[config.mk]
export PLATFORM = ihp-sg13g2
export DESIGN_NAME = stream_mux_rr
export DESIGN_NICKNAME = d
export VERILOG_FILES = /design/src/rtl/stream_mux_rr.sv
export SDC_FILE = /design/constraint.sdc
export NUM_CORES = 1
export LEC_CHECK = 0
export BUFFER_PORTS_ARGS = -buffer_cell sg13g2_buf_2
export CAP_MARGIN = 20
export CORE_ASPECT_RATIO = 0.75
export CORE_UTILIZATION = 45
export DETAILED_ROUTE_END_ITERATION = 10
export PLACE_DENSITY = 0.81
export SYNTH_ARGS = -nofsm -noshare
export SYNTH_HDL_FRONTEND = slang
export SYNTH_SLANG_ARGS = --single-unit
export TNS_END_PERCENT = 100
[constraint.sdc]
create_clock -name clk -period 1.55 [get_ports clk]
set_input_delay 0.31 -clock clk [delete_from_list [all_inputs] [get_ports clk]]
set_output_delay 0.31 -clock clk [all_outputs]
set_load 0.02 [all_outputs]
[src/rtl/stream_mux_rr.sv]
// stream_mux_rr: N-input valid/ready stream mux, round-robin or forced select, registered output.
// Optional STREAM_MUX_SKID_EN adds a 1-entry skid register so in_ready no longer depends on out_ready.
module stream_mux_rr #(
    parameter int DATA_SIZE = 32,
    parameter int NUM_IN    = 4,
    parameter int SEL_W     = $clog2(NUM_IN)
) (
    input  logic                        clk,
    input  logic                        reset,
    input  logic [NUM_IN-1:0]           in_valid,
    input  logic [NUM_IN*DATA_SIZE-1:0] in_data,
    output logic [NUM_IN-1:0]           in_ready,
    input  logic                        force_en,
    input  logic [SEL_W-1:0]            force_sel,
    output logic                        out_valid,
    output logic [DATA_SIZE-1:0]        out_data,
    output logic [SEL_W-1:0]            out_sel,
    input  logic                        out_ready
);
    logic [SEL_W-1:0]     rr_ptr_q, rr_ptr_d, gnt_idx;
    logic                 gnt_vld, force_ok, rdy_en, load, accept, in_xfer;
    logic [DATA_SIZE-1:0] gnt_data;
    logic                 out_valid_q, out_valid_d;
    logic [DATA_SIZE-1:0] out_data_q, out_data_d;
    logic [SEL_W-1:0]     out_sel_q, out_sel_d;

    assign load      = !out_valid_q || out_ready;
    assign force_ok  = 32'(force_sel) < NUM_IN;
    assign rdy_en    = force_en ? force_ok : gnt_vld;
    assign gnt_data  = in_data[int'(gnt_idx)*DATA_SIZE +: DATA_SIZE];
    assign in_xfer   = gnt_vld && accept && !reset;
    assign rr_ptr_d  = (in_xfer && !force_en) ? gnt_idx : rr_ptr_q;
    assign out_valid = out_valid_q;
    assign out_data  = out_data_q;
    assign out_sel   = out_sel_q;

    // Pick the candidate channel: forced index, or first valid after rr_ptr with wrap
    always_comb begin
        gnt_idx = '0;
        gnt_vld = 1'b0;
        if (force_en) begin
            gnt_idx = force_ok ? force_sel : '0;
            gnt_vld = force_ok && in_valid[gnt_idx];
        end else begin
            for (int k = 1; k <= NUM_IN; k++) begin
                if (!gnt_vld && in_valid[(int'(rr_ptr_q) + k) % NUM_IN]) begin
                    gnt_vld = 1'b1;
                    gnt_idx = SEL_W'((int'(rr_ptr_q) + k) % NUM_IN);
                end
            end
        end
    end

    // Raise ready on the selected channel only; nothing is accepted while reset is high
    always_comb begin
        in_ready = '0;
        if (!reset && rdy_en) in_ready[gnt_idx] = accept;
    end

`ifdef STREAM_MUX_SKID_EN
    logic                 skid_full_q, skid_full_d;
    logic [DATA_SIZE-1:0] skid_data_q, skid_data_d;
    logic [SEL_W-1:0]     skid_sel_q, skid_sel_d;

    assign accept = !skid_full_q;

    // Skid entry drains first; a beat accepted during a stall parks in the skid register
    always_comb begin
        out_valid_d = load ? (skid_full_q || in_xfer) : 1'b1;
        out_data_d  = !load ? out_data_q : skid_full_q ? skid_data_q : in_xfer ? gnt_data : out_data_q;
        out_sel_d   = !load ? out_sel_q : skid_full_q ? skid_sel_q : in_xfer ? gnt_idx : out_sel_q;
        skid_full_d = load ? 1'b0 : (skid_full_q || in_xfer);
        skid_data_d = (!load && in_xfer) ? gnt_data : skid_data_q;
        skid_sel_d  = (!load && in_xfer) ? gnt_idx : skid_sel_q;
    end

    // Skid storage, cleared by reset
    always_ff @(posedge clk or posedge reset) begin
        if (reset) begin
            skid_full_q <= 1'b0;
            skid_data_q <= '0;
            skid_sel_q  <= '0;
        end else begin
            skid_full_q <= skid_full_d;
            skid_data_q <= skid_data_d;
            skid_sel_q  <= skid_sel_d;
        end
    end
`else
    assign accept = load;

    // Load a new beat when the output is free or draining; otherwise hold
    always_comb begin
        out_valid_d = load ? in_xfer : out_valid_q;
        out_data_d  = in_xfer ? gnt_data : out_data_q;
        out_sel_d   = in_xfer ? gnt_idx : out_sel_q;
    end
`endif

    // Output register and round-robin pointer; rr_ptr resets so channel 0 wins first
    always_ff @(posedge clk or posedge reset) begin
        if (reset) begin
            out_valid_q <= 1'b0;
            out_data_q  <= '0;
            out_sel_q   <= '0;
            rr_ptr_q    <= SEL_W'(NUM_IN - 1);
        end else begin
            out_valid_q <= out_valid_d;
            out_data_q  <= out_data_d;
            out_sel_q   <= out_sel_d;
            rr_ptr_q    <= rr_ptr_d;
        end
    end
endmodule

# Word level (Yosys, flattened, before mapping)
# Index checks and enable logic that the tools add are counted.
# word_totals
reg_bits	37
inputBits	138
output_inout_bits	39
elab_cells	71
# classes
add_sub_neg	4
magnitude_cmp	7
shifts	1
n_mux	31
bitwise_logic	5
reduce_logical	19
# op_table
operator	n
$shiftx 128x8->32	1
$mux 1	19
$lt 3x4->1 const B	4
$bmux 1 s2	5
$mux 2	5
$logic_and 1x1->1	8
$reduce_or 2->1	4
$logic_not 1->1	6
$lt 2x3->1 const B	2
$add 2x1->2 const B	2
$add 2x2->2 const B	2
$and 1x1->1 const A	4
$and 4x4->4	1
$mux 4	1
$demux 1 s2	1
$ge 2x1->1 const B	1
$logic_or 1x1->1	1

# Depth between registers and ports, before layout
# logic_depth
depth_word	26
mapped_depth	9

# Worst setup path before layout
# No wires, ideal clock.
# synth_timing
kind	in2out
start	in in_valid[3]
end	out in_ready[0]
arrival_ns	1.236
required_ns	1.240
setup_slack_ns	0.004
cell_stages	8
n_path_buf	2
path_cell_list	nor2b_2 -> o21ai_1 -> a221oi_1 -> a221oi_1 -> buf_2 -> buf_2 -> inv_1 -> nor3_1
# synth_between
elab_chain_cells	23
word_cells_on_any_way	42
cone_classes	2 x order compare; 31 x mux; 1 x bitwise; 8 x reduce/logical
# synth_rtl
item	line	text
start, declared	10	input logic [NUM_IN-1:0] in_valid,
$bmux 1 s2	46	if (!gnt_vld && in_valid[(int'(rr_ptr_q) + k) % NUM_IN]) begin
$mux 1 (not written as such) (2 in series)	46	
$mux 1	46	
$mux 1	41	if (force_en) begin
$logic_not 1->1	46	
$logic_and 1x1->1	46	
$mux 1	46	
$mux 1	41	
(+6 left out)	n/a	
$mux 2	46	
$mux 2	41	
$lt 2x3->1 (not written as such) or $ge 2x1->1 (tied branches)	57	if (!reset && rdy_en) in_ready[gnt_idx] = accept;
$logic_and 1x1->1 (not written as such)	57	
$mux 1 (not written as such)	57	
$demux 1 s2	57	
$and 4x4->4 (no line)	n/a	
$mux 4 *	57	
end, declared	12	output logic [NUM_IN-1:0] in_ready,
# Every way passes the cells marked *; elsewhere a longest branch is shown, timed or not. The select of a mux whose other input is x is not followed.

# Worst setup path in the final report
# layout_timing
start	reg rr_ptr_q[0]
end	out in_ready[0]
# layout_between
elab_chain_cells	24
word_cells_on_any_way	44
cone_classes	4 x add/sub; 2 x order compare; 29 x mux; 1 x bitwise; 8 x reduce/logical
# layout_rtl
item	line	text
start, declared	20	logic [SEL_W-1:0] rr_ptr_q, rr_ptr_d, gnt_idx;
start signal, assigned	106	rr_ptr_q <= SEL_W'(NUM_IN - 1);
start signal, assigned	111	rr_ptr_q <= rr_ptr_d;
$add 2x1->2	46, 48	
$bmux 1 s2	46	
$mux 1 (not written as such) (2 in series)	46	
$mux 1	46	
$mux 1	41	
$logic_not 1->1	46	
$logic_and 1x1->1	46	
$mux 1	46	
(+7 left out)	n/a	
$mux 2	46	
$mux 2	41	
$lt 2x3->1 (not written as such) or $ge 2x1->1 (tied branches)	57	
$logic_and 1x1->1 (not written as such)	57	
$mux 1 (not written as such)	57	
$demux 1 s2	57	
$and 4x4->4 (no line)	n/a	
$mux 4 *	57	
# Marked as above.

==> qor.csv <==
metric,value,unit
Leakage,233,nW
#FFs+latches synth,37,
crit-path max cell delay,0.22,ns
count of final setup violators,5,
Crit Path Category,reg2out,
die area,18000,um^2
Placed Area,6330,um^2
CP Max Fanout,7,
Syn Nets,302,
DR vias,2110,
worst-margin pin slew,0.210,ns
design area,6600,um^2
crit path time final,1.63,ns
Die Y,120,um
Final period util,105,%
gpl congestion,0.598,
RSZ-0062 raised after global routing,true,
clk root buf,buf_4,
Tap Count,0,
Max Slew Vio Count,0,
failing checks,setup timing,
Syn-to-layout area delta,50.5,%
ANT cells,0,
YS warnings,1,
HPWL after detailed placement,10.5,mm
starting density of the core,46.6,%
CTS sink cnt,37,
Mapped Area,4390,um^2
GRT Total Usage,8.98,%
Worst Path Arrival,1.32,ns
sequential fraction of the synthesis area,41.3,%
drt drc,0,
Cells after Synth,164,
TritonCTS clock tree,built,
GRT Residual Overflow,0,
"commonest non-fill, non-tap cells in the layout","buf_2 (179), dfrbpq_1 (36), mux4_1 (33), mux2_1 (33), buf_1 (20)",
DR WL/cell,32.1,um
Hold Fails Final Rpt,0,
initial antenna violation count,0,
Tightest Hold Check Type,in2reg,
largest net degree at the start of global routing,9,
vias in the first global route,2388,
fraction of layout cells with a size suffix above 1,56.8,%
Crit-path slowest cell,dfrbpq_2,
CP most frequent cell,a221oi_1,
"top cells by area, synth","dfrbpq_1 (41%), mux4_1 (29%), mux2_1 (14%), buf_16 (3.1%), buf_2 (1.7%)",
crit-path cells,and2_1 -> o21ai_1 -> a221oi_1 -> a221oi_1 -> buf_8 -> inv_4 -> nor3_2 -> buf_2,
die width,149,um
max_slew headroom,91.6,%
H-tree depth,3,
Max IR drop VDD,0.00714,V
"commonest non-fill, non-tap cell in the layout",buf_2,
"Avg Cell Area, Syn",26.7,um^2
Worst Setup End Kind,primary output,
Final Skew,0.00566,ns
Ports,177,
final worst slack,-0.0795,ns
Clock Latency Late Sink,0.23,ns
drt pass-1 iters,4,
CTS Buffer Depth,2,
Core ar.,9420,um^2
share of the synthesized area in the top cell type,41.3,%
Iter 0 DRT Violations,147,
total routed wirelength,12.3,mm
ANT nets after route,0,
fmax,614,MHz
MaxCap Viol Count,0,
flop2flop setup slack,-0.02,ns
total CTS buffers,9,
IO Port Bufs,176,
Yosys top cell by area,dfrbpq_1,
Finished Core Util,70.1,%
DR vias/cell,5.52,
first-pass GRT wire length,17.4,mm
Rows,22,
Synth cell types,24,
WP data required,1.24,ns
PwrDens,686,nW/um^2
outcome,"finished, violations left",
fin nets,519,
hold slack,0.301,ns
max-fanout violation count,0,
Clock transition at path regs,0.04,ns
startpoint types,register,
## through the flow
step                cells  power, mW  TNS [ns]  setup slack, ns
floorplan             164       3.28         0          0.00377
global placement      362       4.00   -0.0358          -0.0182
detailed placement    362       4.06    -0.375          -0.0634
CTS                   381       4.56    -0.249          -0.0674
global route          382       4.73     -2.36           -0.173
finish                382       4.53    -0.237          -0.0795
## worst max-delay path: cells and delay by family, from the launching register on
family,cells,cell delay [ns]
buffers and inverters,3,0.28
and+or+nand+nor,2,0.18
AOI/OAI and AO/OA,3,0.41
DFF,1,0.22
## synthesized netlist by cell type
| master | n |
|---|---|
| nor3_1 | 2 |
| or2_1 | 2 |
| nor2_1 | 7 |
| mux2_1 | 33 |
| or2_2 | 2 |
| buf_2 | 8 |
| and3_1 | 2 |
| nand2_1 | 4 |
| a21oi_2 | 1 |
| nand2b_1 | 3 |
| nor2b_1 | 2 |
| and2_1 | 2 |
| buf_8 | 2 |
| a221oi_1 | 4 |
| a21o_1 | 2 |
| nor2b_2 | 1 |
| o21ai_1 | 5 |
| nand3_1 | 2 |
| mux4_1 | 33 |
| a21oi_1 | 2 |
| buf_16 | 3 |
| dfrbpq_1 | 37 |
| mux2_2 | 1 |
| inv_1 | 4 |
## routing by layer
layer | GRT usage [%] | routed length [um] | vias to the layer above
Metal1 | - | - | 1150
Metal2 | 23.5 | 6970 | 930
Metal3 | 13.7 | 5160 | 30
Metal4 | 0 | 141 | 0
Metal5 | 0 | 0 | -
## power breakdown
| part | switching (mW) | internal (mW) |
|---|---|---|
| Combinational | 0.821 | 1.22 |
| Sequential | 0.167 | 1.88 |
| Clock | 0.218 | 0.218 |
| Total | 1.21 | 3.32 |
## kinds of logic after synthesis
| kind of cell | after synthesis | synth area share, % |
|---|---|---|
| multiplexers | 67 | 42.8 |
| AO/OA/AOI/OAI | 14 | 3.68 |
| buffers and inverters | 17 | 6.33 |
| flip-flops | 37 | 41.3 |
| AND/OR/NAND/NOR | 29 | 5.88 |
## state kept, by name, summed over array words and instances (netlist names)
name,count
out_valid,1
out_sel,2
rr_ptr_q,2
out_data,32
## cell type report
| cell class | count | area, um^2 |
|---|---|---|
| fillers | 445 | 2820 |
| multi-input cells | 110 | 2310 |
| repair buffers | 219 | 2300 |
| flip-flops and latches | 37 | 1810 |
| clock buffers | 9 | 131 |
| inverters | 4 | 27.2 |
| clock inverters | 3 | 16.3 |
## path summary, 6_finish.rpt
path	start	to	cells past startpoint
worst max-delay path	rr_ptr_q[0]$_DFFE_PP1P_	in_ready[0]	8
worst min-delay path	out_ready	out_valid$_DFFE_PP0P_	3
worst max register to register	rr_ptr_q[0]$_DFFE_PP1P_	out_data[12]$_DFFE_PP0P_	10
worst min register to register	out_sel[1]$_DFFE_PP0P_	out_sel[1]$_DFFE_PP0P_	2
max in group asynchronous	reset	out_data[6]$_DFFE_PP0P_	4
min in group asynchronous	reset	out_data[17]$_DFFE_PP0P_	2
## timing repair
action,in CTS,in global routing
setup buffers,7,2
pin swaps,8,4
endpoints found under the setup margin,4,35
hold buffers,0,0
gates resized for setup,10,2
No activity file was read; power rests on OpenSTA's default activity.
